Note: the PDK is modified. The flow below ran on IHP SG13G2 with a modified .lib file, in which the cells' delays, pin capacitances and power were randomly rescaled. The results are therefore not those of the original IHP SG13G2. The other PDK files (.lef, .gds, wire RC) are unchanged.

File: config.mk
export PLATFORM = ihp-sg13g2
export DESIGN_NAME = memory_arbiter
export DESIGN_NICKNAME = d
export VERILOG_FILES = /design/src/rtl/memory_arbiter.sv
export SDC_FILE = /design/constraint.sdc
export NUM_CORES = 1
export LEC_CHECK = 0
export BUFFER_PORTS_ARGS = -buffer_cell sg13g2_buf_1
export CAP_MARGIN = 20
export CORE_MARGIN = 22
export CORE_UTILIZATION = 31
export DETAILED_ROUTE_END_ITERATION = 7
export LIB_FILES = /design/modified/sg13g2_stdcell_typ_1p20V_25C.lib
export PLACE_DENSITY = 0.89
export SKIP_CTS_REPAIR_TIMING = 1
export SYNTH_ARGS = -nofsm -noshare
export SYNTH_HDL_FRONTEND = slang
export SYNTH_SLANG_ARGS = --single-unit
export TNS_END_PERCENT = 20
File: constraint.sdc
create_clock -name CLK -period 2.15 [get_ports CLK]
set_clock_uncertainty 0.1 [all_clocks]
set_input_delay 0.1075 -clock CLK [delete_from_list [all_inputs] [get_ports CLK]]
set_output_delay 0.1075 -clock CLK [all_outputs]
set_load 0.1 [all_outputs]
File: src/rtl/memory_arbiter.sv
// Serialises instruction-fetch and data requests onto a single RAM port.
// Data has priority; a starvation counter forces an instruction grant after STARVE_MAX data grants.
module memory_arbiter #(
    parameter int STARVE_MAX = 4
) (
    input  logic        CLK,
    input  logic        nRST,
    input  logic        iREN,
    input  logic [31:0] iaddr,
    input  logic        dREN,
    input  logic        dWEN,
    input  logic [31:0] daddr,
    input  logic [31:0] dstore,
    output logic        iwait,
    output logic        dwait,
    output logic [31:0] iload,
    output logic [31:0] dload,
    output logic        ramREN,
    output logic        ramWEN,
    output logic [31:0] ramaddr,
    output logic [31:0] ramstore,
    input  logic [31:0] ramload,
    input  logic [1:0]  ramstate,
    output logic [1:0]  dbg_state
);

    typedef enum logic [1:0] {
        IDLE   = 2'd0,
        IGRANT = 2'd1,
        DGRANT = 2'd2
    } state_t;

    localparam logic [1:0] RAM_ACCESS = 2'd2;
    localparam logic [3:0] STARVE_LIM = 4'(STARVE_MAX);

    state_t     state_q, state_d;
    logic [3:0] starve_q, starve_d;
    logic       dreq;

    assign dreq      = dREN | dWEN;
    assign dbg_state = state_q;

    always_comb begin
        state_d  = state_q;
        starve_d = iREN ? starve_q : 4'd0;
        iwait    = 1'b1;
        dwait    = 1'b1;
        iload    = 32'd0;
        dload    = 32'd0;
        ramREN   = 1'b0;
        ramWEN   = 1'b0;
        ramaddr  = 32'd0;
        ramstore = 32'd0;

        case (state_q)
            IDLE: begin
                if (dreq && (starve_q < STARVE_LIM)) state_d = DGRANT;
                else if (iREN)                       state_d = IGRANT;
                else if (dreq)                       state_d = DGRANT;
            end
            DGRANT: begin
                // Strobes follow the cache live, so a cancelled request drops them at once.
                ramREN   = dREN;
                ramWEN   = dWEN;
                ramaddr  = daddr;
                ramstore = dstore;
                if (!dreq) begin
                    state_d = IDLE;
                end else if (ramstate == RAM_ACCESS) begin
                    dwait   = 1'b0;
                    dload   = ramload;
                    state_d = IDLE;
                    if (iREN && starve_q != 4'd15) starve_d = starve_q + 4'd1;
                end
            end
            IGRANT: begin
                ramREN  = iREN;
                ramaddr = iaddr;
                if (!iREN) begin
                    state_d = IDLE;
                end else if (ramstate == RAM_ACCESS) begin
                    iwait    = 1'b0;
                    iload    = ramload;
                    state_d  = IDLE;
                    starve_d = 4'd0;
                end
            end
            default: state_d = IDLE;
        endcase
    end

    always_ff @(posedge CLK or negedge nRST) begin
        if (!nRST) begin
            state_q  <= IDLE;
            starve_q <= 4'd0;
        end else begin
            state_q  <= state_d;
            starve_q <= starve_d;
        end
    end

endmodule

File: ihp-sg13g2_excerpts/config.mk
# From ihp-sg13g2/config.mk (excerpt)
# The design's config.mk overrides what is set with ?=.
export DONT_USE_CELLS += \
sg13g2_lgcp_1 \
sg13g2_sighold \
sg13g2_slgcp_1 \
sg13g2_dfrbp_2
export MIN_ROUTING_LAYER    ?= Metal2
export MAX_ROUTING_LAYER    ?= Metal5
File: ihp-sg13g2_excerpts/tech.lef
# From ihp-sg13g2/lef/sg13g2_tech.lef (excerpt)
LAYER Metal2
  TYPE ROUTING ;
  DIRECTION VERTICAL ;
  PITCH 0.48 ;
  WIDTH 0.20 ;
END Metal2
LAYER Metal3
  TYPE ROUTING ;
  DIRECTION HORIZONTAL ;
  PITCH 0.42 ;
  WIDTH 0.20 ;
END Metal3
LAYER Metal4
  TYPE ROUTING ;
  DIRECTION VERTICAL ;
  PITCH 0.48 ;
  WIDTH 0.20 ;
END Metal4
LAYER Metal5
  TYPE ROUTING ;
  DIRECTION HORIZONTAL ;
  PITCH 0.42 ;
  WIDTH 0.20 ;
END Metal5
# From ihp-sg13g2/lef/sg13g2_stdcell.lef (excerpt)
SITE CoreSite
  CLASS CORE ;
  SIZE 0.48 BY 3.78 ;
END CoreSite
File: ihp-sg13g2_excerpts/setRC.tcl
# From ihp-sg13g2/setRC.tcl (excerpt)
# Resistance in kohm and capacitance in pF, per um of wire. Final timing uses extracted values instead.
set_layer_rc -layer Metal2 -resistance 2.53519E-03 -capacitance 1.69121E-04
set_layer_rc -layer Metal3 -resistance 1.54329E-03 -capacitance 1.82832E-04
set_layer_rc -layer Metal4 -resistance 6.31424E-04 -capacitance 1.66454E-04
set_layer_rc -layer Metal5 -resistance 6.84051E-04 -capacitance 8.57431E-05
set_wire_rc -signal -resistance 2.07259E-03 -capacitance 1.73072E-04
set_wire_rc -clock -resistance 2.48603E-03 -capacitance 1.44812E-04
File: ihp-sg13g2_excerpts/modified/cells.lib
/* modified .lib (not the original values) */
/* Excerpt of the modified library that the flow read. Cells: for some kinds of gate, the type with
   the most total area after synthesis of run 1. Some cells of the worst setup path after synthesis
   of run 1 are included. Some of that path's arcs have their delay table, with only the index
   points near the path's slews and loads. Further tables are examples, with their first few index
   points only. Other cells, attributes and tables are omitted. */
/* /design/modified/sg13g2_stdcell_typ_1p20V_25C.lib (modified) */
library (sg13g2_stdcell_typ_1p20V_25C) {
  delay_model : table_lookup;
  capacitive_load_unit (1,pf);
  leakage_power_unit : "1pW";
  time_unit : "1ns";
  voltage_unit : "1V";
  nom_voltage : 1.2;
  power_lut_template (POWER_7x7ds1) {
    variable_1 : input_transition_time;
    variable_2 : total_output_net_capacitance;
  }
  lu_table_template (TIMING_DELAY_7x7ds1) {
    variable_1 : input_net_transition;
    variable_2 : total_output_net_capacitance;
  }
  power_lut_template (passive_POWER_7x1ds1) {
    variable_1 : input_transition_time;
  }
  cell (sg13g2_a22oi_1) {
    area : 10.8486;
    cell_leakage_power : 147.197;
    pin (Y) {
      direction : "output";
      function : "!((A1*A2)+(B1*B2))";
      timing () {
        related_pin : "A1";
        timing_sense : negative_unate;
        timing_type : combinational;
        cell_rise (TIMING_DELAY_7x7ds1) {
          index_1 ("0.0186, 0.0966, 0.174");
          index_2 ("0.001, 0.0234, 0.039");
          values ( \
            "0.0421787, 0.144729, 0.215078", \
            "0.0639818, 0.170708, 0.241348", \
            "0.0769474, 0.192332, 0.263603" \
          );
        }
      }
      internal_power () {
        related_pin : "B2";
        rise_power (POWER_7x7ds1) {
          index_1 ("0.0186, 0.0966");
          index_2 ("0.001, 0.0234");
          values ( \
            "0.00405644, 0.00443948", \
            "0.00364133, 0.00408502" \
          );
        }
      }
    }
    pin (A1) {
      direction : "input";
      capacitance : 0.00328983;
      rise_capacitance : 0.0032654;
      fall_capacitance : 0.00331425;
    }
    pin (A2) {
      direction : "input";
      capacitance : 0.00328143;
      rise_capacitance : 0.00333588;
      fall_capacitance : 0.00322699;
    }
    pin (B1) {
      direction : "input";
      capacitance : 0.00322014;
      rise_capacitance : 0.00336555;
      fall_capacitance : 0.00307474;
    }
    pin (B2) {
      direction : "input";
      capacitance : 0.00319631;
      rise_capacitance : 0.00326352;
      fall_capacitance : 0.00312912;
    }
  }
  cell (sg13g2_and2_1) {
    area : 9.072;
    cell_leakage_power : 93.5748;
    pin (X) {
      direction : "output";
      function : "(A*B)";
      timing () {
        related_pin : "B";
        timing_sense : positive_unate;
        timing_type : combinational;
        cell_rise (TIMING_DELAY_7x7ds1) {
          index_1 ("0.0186, 0.0966");
          index_2 ("0.039, 0.0648, 0.108");
          values ( \
            "0.205293, 0.285503, 0.419499", \
            "0.240867, 0.32111, 0.455279" \
          );
        }
      }
      internal_power () {
        related_pin : "B";
        rise_power (POWER_7x7ds1) {
          index_1 ("0.0186, 0.0966");
          index_2 ("0.001, 0.0234");
          values ( \
            "0.00977392, 0.0102773", \
            "0.00946556, 0.0099162" \
          );
        }
      }
    }
    pin (A) {
      direction : "input";
      capacitance : 0.00279682;
      rise_capacitance : 0.00279881;
      fall_capacitance : 0.00279481;
    }
    pin (B) {
      direction : "input";
      capacitance : 0.00278973;
      rise_capacitance : 0.00284845;
      fall_capacitance : 0.00273101;
    }
  }
  cell (sg13g2_buf_1) {
    area : 7.2576;
    cell_leakage_power : 115.833;
    pin (X) {
      direction : "output";
      function : "A";
    }
    pin (A) {
      direction : "input";
      capacitance : 0.00244446;
      rise_capacitance : 0.00247615;
      fall_capacitance : 0.00241277;
    }
  }
  cell (sg13g2_buf_8) {
    area : 23.5872;
    pin (X) {
      direction : "output";
      function : "A";
      timing () {
        related_pin : "A";
        timing_sense : positive_unate;
        timing_type : combinational;
        cell_rise (TIMING_DELAY_7x7ds1) {
          index_1 ("0.174, 0.3294, 0.6408");
          index_2 ("0.001, 0.1872");
          values ( \
            "0.0910725, 0.149577", \
            "0.11846, 0.180401", \
            "0.156221, 0.22552" \
          );
        }
      }
    }
    pin (A) {
      direction : "input";
      capacitance : 0.00925104;
      rise_capacitance : 0.00940556;
      fall_capacitance : 0.00909654;
    }
  }
  cell (sg13g2_dfrbpq_1) {
    area : 48.9888;
    cell_leakage_power : 444.149;
    pin (Q) {
      direction : "output";
      function : "IQ";
      timing () {
        related_pin : "CLK";
        timing_sense : non_unate;
        timing_type : rising_edge;
        cell_rise (TIMING_DELAY_7x7ds1) {
          index_1 ("0.0186, 0.0966, 0.174");
          index_2 ("0.108, 0.18, 0.3");
          values ( \
            "0.33765, 0.485041, 0.73058", \
            "0.365758, 0.513243, 0.759262", \
            "0.384619, 0.532046, 0.779094" \
          );
        }
      }
    }
    pin (CLK) {
      direction : "input";
      capacitance : 0.0026312;
      rise_capacitance : 0.00282088;
      fall_capacitance : 0.00240989;
      internal_power () {
        rise_power (passive_POWER_7x1ds1) {
          index_1 ("0.0186, 0.0966");
          values ( \
            "0.0104945, 0.0101275" \
          );
        }
      }
    }
    pin (D) {
      direction : "input";
      capacitance : 0.00134864;
      rise_capacitance : 0.00133905;
      fall_capacitance : 0.00135823;
    }
    pin (RESET_B) {
      direction : "input";
      capacitance : 0.00483233;
      rise_capacitance : 0.00484176;
      fall_capacitance : 0.00482446;
    }
    ff (IQ,IQN) {
      clear : "RESET_B'";
      clocked_on : "CLK";
      next_state : "D";
    }
  }
  cell (sg13g2_inv_1) {
    area : 5.4432;
    cell_leakage_power : 60.4831;
    pin (Y) {
      direction : "output";
      function : "!(A)";
      timing () {
        related_pin : "A";
        timing_sense : negative_unate;
        timing_type : combinational;
        cell_fall (TIMING_DELAY_7x7ds1) {
          index_1 ("0.3294, 0.6408");
          index_2 ("0.001, 0.0234, 0.039");
          values ( \
            "0.0454174, 0.144016, 0.18457", \
            "0.0586221, 0.197445, 0.252394" \
          );
        }
      }
    }
    pin (A) {
      direction : "input";
      capacitance : 0.00341227;
      rise_capacitance : 0.00347385;
      fall_capacitance : 0.00335069;
    }
  }
  cell (sg13g2_mux2_1) {
    area : 18.144;
    cell_leakage_power : 317.777;
    pin (X) {
      direction : "output";
      function : "(!S*A0)+(S*A1)";
      timing () {
        related_pin : "A0";
        timing_sense : positive_unate;
        timing_type : combinational;
        cell_rise (TIMING_DELAY_7x7ds1) {
          index_1 ("0.0186, 0.0966, 0.174");
          index_2 ("0.001, 0.0234");
          values ( \
            "0.0505456, 0.0957274", \
            "0.0732667, 0.118661", \
            "0.0887282, 0.134694" \
          );
        }
      }
    }
    pin (A0) {
      direction : "input";
      capacitance : 0.00258591;
      rise_capacitance : 0.0026254;
      fall_capacitance : 0.00254641;
    }
    pin (A1) {
      direction : "input";
      capacitance : 0.00268269;
      rise_capacitance : 0.00272202;
      fall_capacitance : 0.00264336;
    }
    pin (S) {
      direction : "input";
      capacitance : 0.00469679;
      rise_capacitance : 0.00473983;
      fall_capacitance : 0.00465375;
    }
  }
  cell (sg13g2_nand2_1) {
    area : 7.2576;
    cell_leakage_power : 50.3723;
    pin (Y) {
      direction : "output";
      function : "!(A*B)";
      timing () {
        related_pin : "A";
        timing_sense : negative_unate;
        timing_type : combinational;
        cell_rise (TIMING_DELAY_7x7ds1) {
          index_1 ("0.0186, 0.0966");
          index_2 ("0.001, 0.0234, 0.039");
          values ( \
            "0.0247626, 0.0946777, 0.141805", \
            "0.0476391, 0.141169, 0.189977" \
          );
        }
      }
    }
    pin (A) {
      direction : "input";
      capacitance : 0.00294365;
      rise_capacitance : 0.00298619;
      fall_capacitance : 0.0029011;
    }
    pin (B) {
      direction : "input";
      capacitance : 0.00303768;
      rise_capacitance : 0.00315795;
      fall_capacitance : 0.0029174;
    }
  }
  cell (sg13g2_nor2_1) {
    area : 7.2576;
    cell_leakage_power : 106.142;
    pin (Y) {
      direction : "output";
      function : "!(A+B)";
    }
    pin (A) {
      direction : "input";
      capacitance : 0.00258458;
      rise_capacitance : 0.00256035;
      fall_capacitance : 0.0026088;
    }
    pin (B) {
      direction : "input";
      capacitance : 0.0024812;
      rise_capacitance : 0.00254385;
      fall_capacitance : 0.00241854;
    }
  }
  cell (sg13g2_nor4_2) {
    area : 21.7728;
    pin (Y) {
      direction : "output";
      function : "!(A+B+C+D)";
      timing () {
        related_pin : "A";
        timing_sense : negative_unate;
        timing_type : combinational;
        cell_rise (TIMING_DELAY_7x7ds1) {
          index_1 ("0.0186, 0.0966");
          index_2 ("0.001, 0.0468, 0.078");
          values ( \
            "0.0756187, 0.262558, 0.387936", \
            "0.0929288, 0.280242, 0.40607" \
          );
        }
      }
    }
    pin (A) {
      direction : "input";
      capacitance : 0.00489505;
      rise_capacitance : 0.0048385;
      fall_capacitance : 0.00495159;
    }
    pin (B) {
      direction : "input";
      capacitance : 0.00485959;
      rise_capacitance : 0.00484484;
      fall_capacitance : 0.00487432;
    }
    pin (C) {
      direction : "input";
      capacitance : 0.00482125;
      rise_capacitance : 0.00484513;
      fall_capacitance : 0.00479737;
    }
    pin (D) {
      direction : "input";
      capacitance : 0.00470387;
      rise_capacitance : 0.00486088;
      fall_capacitance : 0.00454687;
    }
  }
  cell (sg13g2_o21ai_1) {
    area : 9.072;
    cell_leakage_power : 159.566;
    pin (Y) {
      direction : "output";
      function : "!((A1+A2)*B1)";
      timing () {
        related_pin : "A1";
        timing_sense : negative_unate;
        timing_type : combinational;
        cell_rise (TIMING_DELAY_7x7ds1) {
          index_1 ("0.0186, 0.0966, 0.174");
          index_2 ("0.001, 0.0234, 0.039");
          values ( \
            "0.0634994, 0.212446, 0.314435", \
            "0.0905809, 0.24323, 0.345488", \
            "0.10819, 0.269577, 0.372209" \
          );
        }
      }
    }
    pin (A1) {
      direction : "input";
      capacitance : 0.00300068;
      rise_capacitance : 0.00308312;
      fall_capacitance : 0.00291824;
    }
    pin (A2) {
      direction : "input";
      capacitance : 0.00297313;
      rise_capacitance : 0.00313951;
      fall_capacitance : 0.00280676;
    }
    pin (B1) {
      direction : "input";
      capacitance : 0.00285657;
      rise_capacitance : 0.00293666;
      fall_capacitance : 0.00277648;
    }
  }
  cell (sg13g2_or2_1) {
    area : 9.072;
    cell_leakage_power : 132.129;
    pin (X) {
      direction : "output";
      function : "(A+B)";
      timing () {
        related_pin : "A";
        timing_sense : positive_unate;
        timing_type : combinational;
        cell_rise (TIMING_DELAY_7x7ds1) {
          index_1 ("0.0186, 0.0966");
          index_2 ("0.001, 0.0234");
          values ( \
            "0.054112, 0.117447", \
            "0.0897892, 0.153627" \
          );
        }
      }
    }
    pin (A) {
      direction : "input";
      capacitance : 0.00212313;
      rise_capacitance : 0.002115;
      fall_capacitance : 0.00213124;
    }
    pin (B) {
      direction : "input";
      capacitance : 0.00197552;
      rise_capacitance : 0.00202011;
      fall_capacitance : 0.00193093;
    }
  }
}
The following results are with the modified .lib, not the original.
### Word-level counts from Yosys, hierarchy flattened

Index checks and enable logic that the tools add are counted.

| cells by class | value |
|---|---|
| bitwise logic cells | 1 |
| $add $sub $neg | 1 |
| equal/unequal tests | 5 |
| order comparisons | 1 |
| multiplexer cells | 28 |
| reductions and logical operators | 3 |

Operators by type and width:

| cell | count |
|---|---|
| $mux 32 | 6 |
| $pmux 32 s2 | 1 |
| $mux 4 | 6 |
| $mux 2 | 6 |
| $ne 4x4->1 const B | 2 |
| $pmux 4 s2 | 1 |
| $mux 1 | 6 |
| $pmux 2 s3 | 1 |
| $add 4x1->4 const B | 1 |
| $eq 2x2->1 const B | 2 |
| $lt 4x3->1 const B | 1 |
| $eq 2x1->1 const B | 1 |
| $logic_and 1x1->1 | 2 |
| $logic_not 2->1 | 1 |
| $pmux 1 s2 | 1 |
| $or 1x1->1 | 1 |

| storage, ports and cells | value |
|---|---|
| bits of input ports | 135 |
| output and inout port bits | 134 |
| register bits after elaboration | 6 |
| word-level logic and storage cells | 41 |

### Longest topological paths before layout

Gate-level depths: netlist of run 1.

| depth | value |
|---|---|
| word-level depth | 6 |
| depth in mapped cells | 6 |
| depth with buffers taken out | 5 |

### Worst setup path before layout of run 1

Ideal clock, no wire load.

| path | value |
|---|---|
| kind | register -> output |
| start | register state_q[0], in the netlist dbg_state[0] |
| end | output port iload[22] |
| data required time | 1.942 ns |
| path buffers | 1 |
| cell stages (with the launch flop) | 5 |
| setup slack | 0.774 ns |
| data arrival time | 1.169 ns |
| path through | dfrbpq_1 inv_1 nor4_2 buf_8 and2_1 |

| on the way | value |
|---|---|
| word-level cells in the longest chain between the ends | 2 |

Ends and longest elaborated chain:

| item | line | source |
|---|---|---|
| start, declared | 36 | `state_t state_q, state_d;` |
| start signal, assigned | 97 | `state_q <= state_d;` |
| $eq 2x1->1 | 55 | `case (state_q)` |
| $mux 32 | 55 |  |
| end, declared | 16 | `output logic [31:0] iload,` |

Every way passes these cells.

### Final worst setup path of run 1

| path | value |
|---|---|
| start | register state_q[0], in the netlist dbg_state[0] |
| end | output port dload[30] |

| on the way | value |
|---|---|
| word-level cells in the longest chain between the ends | 2 |

Ends and longest elaborated chain:

| item | line | source |
|---|---|---|
| $eq 2x2->1 | 55 |  |
| $mux 32 | 55 |  |
| end, declared | 17 | `output logic [31:0] dload,` |

Every way passes these cells.

### Cells and area after synthesis of run 1, for the excerpt's cell types

Cells by type:

| cell | count | total area (um^2) |
|---|---|---|
| and2_1 | 98 | 889.1 |
| a22oi_1 | 34 | 368.9 |
| dfrbpq_1 | 6 | 293.9 |
| inv_1 | 37 | 201.4 |
| buf_1 | 11 | 79.8 |
| buf_8 | 3 | 70.8 |
| nor2_1 | 5 | 36.3 |
| nand2_1 | 4 | 29.0 |
| nor4_2 | 1 | 21.8 |
| mux2_1 | 1 | 18.1 |
| or2_1 | 2 | 18.1 |
| o21ai_1 | 1 | 9.1 |
| types not in the excerpt (10) | 20 | 197.8 |
| all cells | 223 | 2,234.1 |

### Slew, load and delay along the worst setup path after synthesis of run 1

Ideal clock, no wire load.

| launch | value |
|---|---|
| kind | register -> output |
| clock arrival at the launching flip-flop | 0.0000 ns |

Arcs:

| cell | arc | edges | slew at the input (ns) | fanout | load (pF) | arc delay (ns) |
|---|---|---|---|---|---|---|
| dfrbpq_1 | CLK to Q | rise to rise | 0.0000 | 7 | 0.1157 | 0.3466 |
| inv_1 | A to Y | rise to fall | 0.3501 | 2 | 0.0079 | 0.0774 |
| nor4_2 | A to Y | fall to rise | 0.0595 | 6 | 0.0368 | 0.2308 |
| buf_8 | A to X | rise to rise | 0.2522 | 10 | 0.0291 | 0.1140 |
| and2_1 | B to X | rise to rise | 0.0297 | 1 | 0.1000 | 0.3998 |

| at the end point | value |
|---|---|
| data arrival time | 1.1685 ns |
| data required time | 1.9425 ns |
| setup slack | 0.7740 ns |

The following results are with the modified .lib, not the original.
==> results.tsv, run 1 <==
metric	value	unit
end_kind	output port	
nWellTaps	0	
vias_per_cell	4.942	
worstSetupPathType	reg -> out	
wire_per_inst	28.27	um
cts_sinks	6	
nets	638	
period_share	0.7196	
hp-class	in -> reg	
fillCellCount	427	
worstPathRequired	1940	ps
arrival	1340	ps
holdCritStartpoint	iREN	
antenna_found_initial	0	
fin_util	0.6007	
fmax	646.4	MHz
drc	0	
p_leak	0.2039	uW
drt-pass1-iter-count	4	
cpMostUsedCell	buf_1	
drv_cap	0	
finalHoldViolCount	0	
rsz0062_at_grt	false	
drtIter0Drc	139	
startpoint	dbg_state[0]	
clock-root-buffer	buf_4	
setup_viol	0	
yosys-mux-area-fraction	0.008122	
drive_above_1_share	0.01198	
path_cells	nand2b_1 -> nor3_1 -> buf_1 -> buf_1 -> and2_1 -> buf_1	
cpPeakStageDelay	280	ps
reg2reg_to	starve_q[0]	
clk_latency	120	ps
die_width	128.9	um
power_density	243.0	nW/um^2
clk_pin_slew	20	ps
final_common_cell	buf_1	
rr_worst_depth	6	
synth_xor_area_frac	0	
synth-warning-count	1	
start_kind	flip-flop	
hpwlAfterDp	13350	um
drv_fanout	0	
ys_ff_latch	6	
r2r-start	dbg_state[0]	
numCtsBuffers	3	
path_max_fanout	8	
slew_violations	0	
final_cell_mix	buf_1 (292), and2_1 (98), inv_1 (37), a22oi_1 (34), dfrbpq_1 (6)	
yosysSeqAreaShare	0.1316	
syn_area_per_cell	10.02	sq um
dieArea	16620	sq um
diodes	0	
grt_max_degree	9	
crit_slowest_cell	buf_1	
tritoncts	built	
maxSlewHeadroom	0.8605	
fin_setup_tns	0	ps
netlist_area	2235	sq um
yosysUniqueCellTypes	22	
synth-simple-area-share	0.4970	
grt_first_pass_wirelength	19070	um
synth_compound_area_frac	0.1895	
h-tree-depth	1	
num_vias	2476	
routabilityCongestion	0.6823	
final.min_clock_period	1547	ps
final_cell_area	4220	sq um
io_buffer_count	268	
track_usage	0.1105	
synth_comb_area_leader	simple AND/OR/NAND/NOR gates	
core_area	7025	sq um
irDropWorstVdd	2975	uV
ant_nets	0	
synth_nets	358	
wl	14160	um
grt_overflow	0	
ys.flop_type	dfrbpq_1	
r2r_slack	1080	ps
boundaryPins	269	
worstMarginPinSlew	349.7	ps
start_util	0.3182	
die_h	128.9	um
placed_area	4177	sq um
synth_cells	223	
holdPathEnd	starve_q[2]	
grt_pass1_vias	2229	
run_status	finished, final reports clean	
hold_path_depth	3	
rows	22	
area_growth	88.80	%
clockBufferDepth	2	
sequential cells by signal (all words and copies together) (netlist names):
signal	count
starve_q	4
dbg_state	2
cell type report:
class	count	area, sq um	area share
Timing Repair Buffer	293	2128	0.5043
Multi-Input combinational cell	162	1553	0.3680
Sequential cell	6	293.9	0.06965
Clock buffer	3	43.55	0.01032
Inverter	37	201.4	0.04772
cell families after synthesis:
family	count (synthesis)
AND/OR/NAND/NOR	122
AO/OA/AOI/OAI	39
multiplexers	1
flip-flops	6
buffers and inverters	55
report_power, final:
part	switching [uW]	internal, uW	total, uW
Sequential	3.31	148	151
Clock	25.2	71.6	96.9
Combinational	596	181	778
cells in the mapped netlist, types with 2 or more instances:
library cell | instances | area [sq um]
inv_1 | 37 | 201.4
buf_8 | 3 | 70.76
nor3_1 | 3 | 27.22
nand2b_1 | 2 | 18.14
dfrbpq_1 | 6 | 293.9
buf_2 | 4 | 36.29
and2_1 | 98 | 889.1
a22oi_1 | 34 | 368.9
nor2b_1 | 4 | 36.29
nor2_1 | 5 | 36.29
nand2_1 | 4 | 29.03
buf_1 | 11 | 79.83
a21oi_1 | 2 | 18.14
or2_1 | 2 | 18.14
through the flow:
step / hold WS [ps] / std cells / power (uW) / worst slack, ps
final: 30.92 / 501 / 1025 / 602.9
after floorplan: 79.29 / 223 / 736.6 / 774.0
after global placement: 114.0 / 498 / 919.2 / 775.0
after global routing: 31.37 / 501 / 1060 / 502.6
after CTS: 23.37 / 501 / 1028 / 595.0
after detailed placement: 110.7 / 498 / 928.6 / 712.1
how the worst max path moves through the flow:
stage / endpoint / slack (ps) / cells past startpoint
floorplan: iload[22] / 770 / 4
global placement: dload[0] / 780 / 7
detailed placement: dload[30] / 710 / 7
CTS: dload[30] / 600 / 6
global route: dload[30] / 500 / 6
finish: dload[30] / 600 / 6
metal layers:
metal / routed length (um) / track usage
Metal4: 524 / 0.002045
Metal2: 7142 / 0.2916
Metal3: 6495 / 0.1648
Metal5: 0 / 0
critical path, delay by kind of cell, from the launching register on:
family | cells | cell delay (ps)
buffers and inverters | 3 | 570
DFF | 1 | 160
and+or+nand+nor | 3 | 490
Power figures use the tool's default switching activity.
==> inputs of run 2 (changes only) <==
--- a/config.mk
+++ b/config.mk
@@ -8,10 +8,10 @@
 export BUFFER_PORTS_ARGS = -buffer_cell sg13g2_buf_1
 export CAP_MARGIN = 20
 export CORE_MARGIN = 22
-export CORE_UTILIZATION = 31
+export CORE_UTILIZATION = 26
 export DETAILED_ROUTE_END_ITERATION = 7
 export LIB_FILES = /design/modified/sg13g2_stdcell_typ_1p20V_25C.lib
-export PLACE_DENSITY = 0.89
+export PLACE_DENSITY = 0.79
 export SKIP_CTS_REPAIR_TIMING = 1
 export SYNTH_ARGS = -nofsm -noshare
 export SYNTH_HDL_FRONTEND = slang
==> constraint.sdc (replaced) <==
create_clock -name CLK -period 1.4 [get_ports CLK]
set_clock_uncertainty 0.1 [all_clocks]
set_input_delay 0.07 -clock CLK [delete_from_list [all_inputs] [get_ports CLK]]
set_output_delay 0.07 -clock CLK [all_outputs]
set_load 0.1 [all_outputs]
The following results are with the modified .lib, not the original.
==> run 2 against run 1 <==
  * Utilization down 5.9 points
  * Sequential cell count unchanged
  * Sequential share of layout area down 0.51 points
  * First-iteration DRC count up 5.0%
  * Design area up 7.9%
  * Routed wire length up 1.4%
  * Setup slack worse by 420 ps
  * Largest power group unchanged
  * Final cell count up 0.20%
  * Clock power up 57%
==> results.tsv, run 2 (synthesis gave the netlist of run 1 again) <==
metric	value	unit
crit_slowest_cell	dfrbpq_1	
metal2_length	7244	um
worstPathRequired	1230	ps
wire_per_inst	28.62	um
die_width	136.7	um
grt_max_degree	9	
tritoncts	built	
grt_first_pass_wirelength	19310	um
die_h	136.7	um
fmax	819.2	MHz
drtIter0Drc	146	
nWellTaps	0	
worstMarginPinSlew	346.5	ps
core_area	8404	sq um
path_cells	nor2b_1 -> buf_1 -> buf_1 -> and2_1 -> buf_2	
rsz0062_at_grt	false	
path_max_fanout	8	
finalHoldViolCount	0	
period_share	0.8719	
clockBufferDepth	2	
clk_latency	120	ps
fin_setup_tns	0	ps
run_status	finished, final reports clean	
cpPeakStageDelay	180	ps
drc	0	
diodes	0	
irDropWorstVdd	5278	uV
maxSlewHeadroom	0.8618	
start_util	0.2660	
cpMostUsedCell	buf_1	
vias_per_cell	4.908	
ant_nets	0	
wl	14370	um
rows	24	
setup_viol	0	
drv_fanout	0	
hp-class	in -> reg	
rr_worst_depth	6	
end_kind	output port	
arrival	1050	ps
top_layer	Metal4	
power_density	361.6	nW/um^2
cts_sinks	6	
fin_util	0.5417	
hold_ws	5.890	ps
p_leak	0.2852	uW
grt_overflow	0	
routed-wl-metal4	641	um
final_cell_mix	buf_1 (172), buf_2 (103), and2_1 (98), inv_1 (37), a22oi_1 (34)	
slew_violations	0	
start_kind	flip-flop	
regMostFlops	starve_q	
drt-pass1-iter-count	4	
metal3_wirelength	6480	um
clk_pin_slew	20	ps
final.min_clock_period	1221	ps
drv_cap	0	
hold_path_depth	3	
area_growth	103.7	%
num_vias	2464	
dieArea	18690	sq um
hpwlAfterDp	13340	um
routabilityCongestion	0.6822	
io_buffer_count	268	
largest_register_ffs	4	
antenna_found_initial	0	
h-tree-depth	1	
drive_above_1_share	0.2510	
grt_pass1_vias	2314	
worstSetupPathType	reg -> out	
nets	639	
clock-root-buffer	buf_4	
track_usage	0.09931	
numCtsBuffers	3	
boundaryPins	269	
final_common_cell	buf_1	
-- run 2: cell types whose count changed in the layout (fill, tap and decap cells not counted) --
cell and change:
buf_1 -120, buf_2 +102, buf_4 +18, dlygate4sd3_1 +1
-- run 2: area by class of cell --
type / count / area (sq um)
Fill cell: 538 / 3852
Timing Repair Buffer: 294 / 2460
Multi-Input combinational cell: 162 / 1553
Sequential cell: 6 / 293.9
Inverter: 37 / 201.4
Clock buffer: 3 / 43.55
-- run 2: per-layer routing --
layer / GRT usage / vias up
Metal1: - / 1268
Metal2: 0.2600 / 1119
Metal3: 0.1487 / 77
Metal4: 0.003117 / 0
Metal5: 0 / -
-- run 2: final timing paths --
kind                         startpoint            to  slack (ps)
setup / recovery           dbg_state[1]   ramstore[9]         180
hold / removal                     iREN   starve_q[3]           6
setup reg to reg           dbg_state[1]   starve_q[0]         520
hold reg to reg             starve_q[1]   starve_q[1]         120
max in group asynchronous          nRST  dbg_state[1]        1120
min in group asynchronous          nRST   starve_q[1]          70
-- run 2: critical path: cells and delay by family, from the launching register on --
kind / cells / cell delay [ps]
DFF: 1 / 180
and+or+nand+nor: 2 / 290
buffers and inverters: 3 / 450
-- run 2: report_power, final --
group	total, uW	switching (uW)	internal [uW]
Sequential	232	5.48	227
Clock	152	41.3	110
Combinational	1260	920	343
-- run 2: stage by stage --
stage | power, uW | std cells | cell area [sq um] | setup slack, ps
2_1_floorplan | 1131 | 223 | 2235 | 61.49
3_3_place_gp | 1478 | 498 | 4492 | 327.5
3_5_place_dp | 1492 | 498 | 4492 | 292.0
4_1_cts | 1647 | 501 | 4536 | 162.6
5_1_grt | 1698 | 502 | 4552 | 78.96
6_report | 1646 | 502 | 4552 | 179.3
==> inputs of run 3 (changes only) <==
--- a/config.mk
+++ b/config.mk
@@ -8,10 +8,10 @@
 export BUFFER_PORTS_ARGS = -buffer_cell sg13g2_buf_1
 export CAP_MARGIN = 20
 export CORE_MARGIN = 22
-export CORE_UTILIZATION = 26
+export CORE_UTILIZATION = 29
 export DETAILED_ROUTE_END_ITERATION = 7
 export LIB_FILES = /design/modified/sg13g2_stdcell_typ_1p20V_25C.lib
-export PLACE_DENSITY = 0.79
+export PLACE_DENSITY = 0.84
 export SKIP_CTS_REPAIR_TIMING = 1
 export SYNTH_ARGS = -nofsm -noshare
 export SYNTH_HDL_FRONTEND = slang
==> constraint.sdc (replaced) <==
create_clock -name CLK -period 1.3 [get_ports CLK]
set_clock_uncertainty 0.1 [all_clocks]
set_input_delay 0.065 -clock CLK [delete_from_list [all_inputs] [get_ports CLK]]
set_output_delay 0.065 -clock CLK [all_outputs]
set_load 0.1 [all_outputs]
The following results are with the modified .lib, not the original.
==> run 3 against run 2 <==
  * Non-clock buffer count is 5 higher
  * Sequential power increased by 8%
  * Utilization increased by 12 points
  * Setup slack got worse by 82 ps
  * Critical path depth is the same
  * Die area is 7.1% lower
  * Via count is 0.69% higher
  * First-iteration DRC count increased by 4.8%
  * Total power rose by 17%
  * Critical endpoint is now ramstore[7]
==> results.tsv, run 3 (synthesis gave the netlist of run 1 again) <==
metric	value	unit
vias_per_cell	4.893	
rows	23	
antenna_found_initial	0	
clock-root-buffer	buf_4	
power_density	381.0	nW/um^2
largest_register_ffs	4	
fmax	831.8	MHz
slew_violations	0	
num_vias	2481	
layoutNonFillerInstCount	507	
final.min_clock_period	1202	ps
final_common_cell	buf_1	
clockBufferDepth	2	
r2r-start	dbg_state[1]	
setup_viol	0	
regMostFlops	starve_q	
tritoncts	built	
metal3_wirelength	6036	um
grt_overflow	0	
grt_pass1_vias	2342	
drc	0	
die_width	131.8	um
h-tree-depth	1	
p_leak	0.2222	uW
dp_cells	503	
track_usage	0.1087	
drtIter0Drc	153	
seqCellArea	293.9	sq um
holdCritStartpoint	iREN	
worstMarginPinSlew	346.7	ps
fillCellCount	396	
path_max_fanout	7	
fin_setup_tns	0	ps
period_share	0.9248	
routabilityCongestion	0.6652	
hpwlAfterDp	13760	um
startpoint	dbg_state[1]	
nWellTaps	0	
wire_per_inst	29.13	um
area_growth	126.4	%
routed-wl-metal4	503	um
grt_max_degree	9	
worstPathRequired	1130	ps
clk_pin_slew	20	ps
run_status	finished, final reports clean	
nets	644	
multi_input_area	1560	sq um
drive_above_1_share	0.2880	
wl	14770	um
finalPower	1928	uW
irDropWorstVdd	4787	uV
grt_first_pass_wirelength	20180	um
boundaryPins	269	
core_area	7595	sq um
maxSlewHeadroom	0.8617	
hp-class	in -> reg	
drt-pass1-iter-count	4	
final_cell_mix	buf_1 (161), and2_1 (94), buf_2 (69), buf_4 (53), inv_1 (37)	
rsz0062_at_grt	false	
die_h	131.8	um
worstSetupPathType	reg -> out	
drv_fanout	0	
diodes	0	
arrival	1040	ps
numCtsBuffers	3	
hold_ws	9.184	ps
ant_nets	0	
start_kind	flip-flop	
start_util	0.2943	
clk_latency	120	ps
dieArea	17370	sq um
metal2_length	8230	um
io_buffer_count	268	
end_kind	output port	
drv_cap	0	
cts_sinks	6	
finalHoldViolCount	0	
## run 3: cell count changes in the layout (fill, tap and decap cells not counted)
cell and delta:
buf_2 -34, buf_4 +32, buf_8 +18, buf_1 -11, and2_1 -4, and2_2 +4
## run 3: final timing paths
check                               end  slack, ps  depth (start not counted)
min reg2reg                 starve_q[1]        130                          2
max in group asynchronous  dbg_state[1]       1020                          1
max reg2reg                 starve_q[0]        370                          7
min in group asynchronous   starve_q[1]         60                          1
min                         starve_q[0]          9                          3
max                         ramstore[7]        100                          5
## run 3: critical path, cell delays in order, from the launching register on
cell and delay (ps):
dfrbpq_1 180, nor2b_1 180, buf_1 120, buf_1 120, and2_1 140, buf_2 170
## run 3: power breakdown
| group | internal [uW] | switching (uW) |
|---|---|---|
| Clock | 118 | 42.7 |
| Combinational | 504 | 1010 |
| Sequential | 244 | 6.01 |
## run 3: layer usage
metal,share of wire,track usage,vias up
Metal5,0,0,-
Metal4,0.034,0,0
Metal3,0.41,0.1587,83
Metal2,0.56,0.2928,1123
Metal1,-,-,1275
## run 3: final cells by class
type	instances	area share
timing repair buffer	299	0.5852
multi-input combinational	162	0.3084
sequential	6	0.05809
inverter	37	0.03980
clock buffer	3	0.008605
## run 3: through the flow
stage	area, sq um	worst slack (ps)	utilization
floorplan	2243	-33.51	-
global placement	5000	265.2	0.6584
detailed placement	5000	226.1	0.6584
CTS	5044	96.90	0.6641
global route	5060	26.39	0.6663
finish	5060	97.73	0.6663
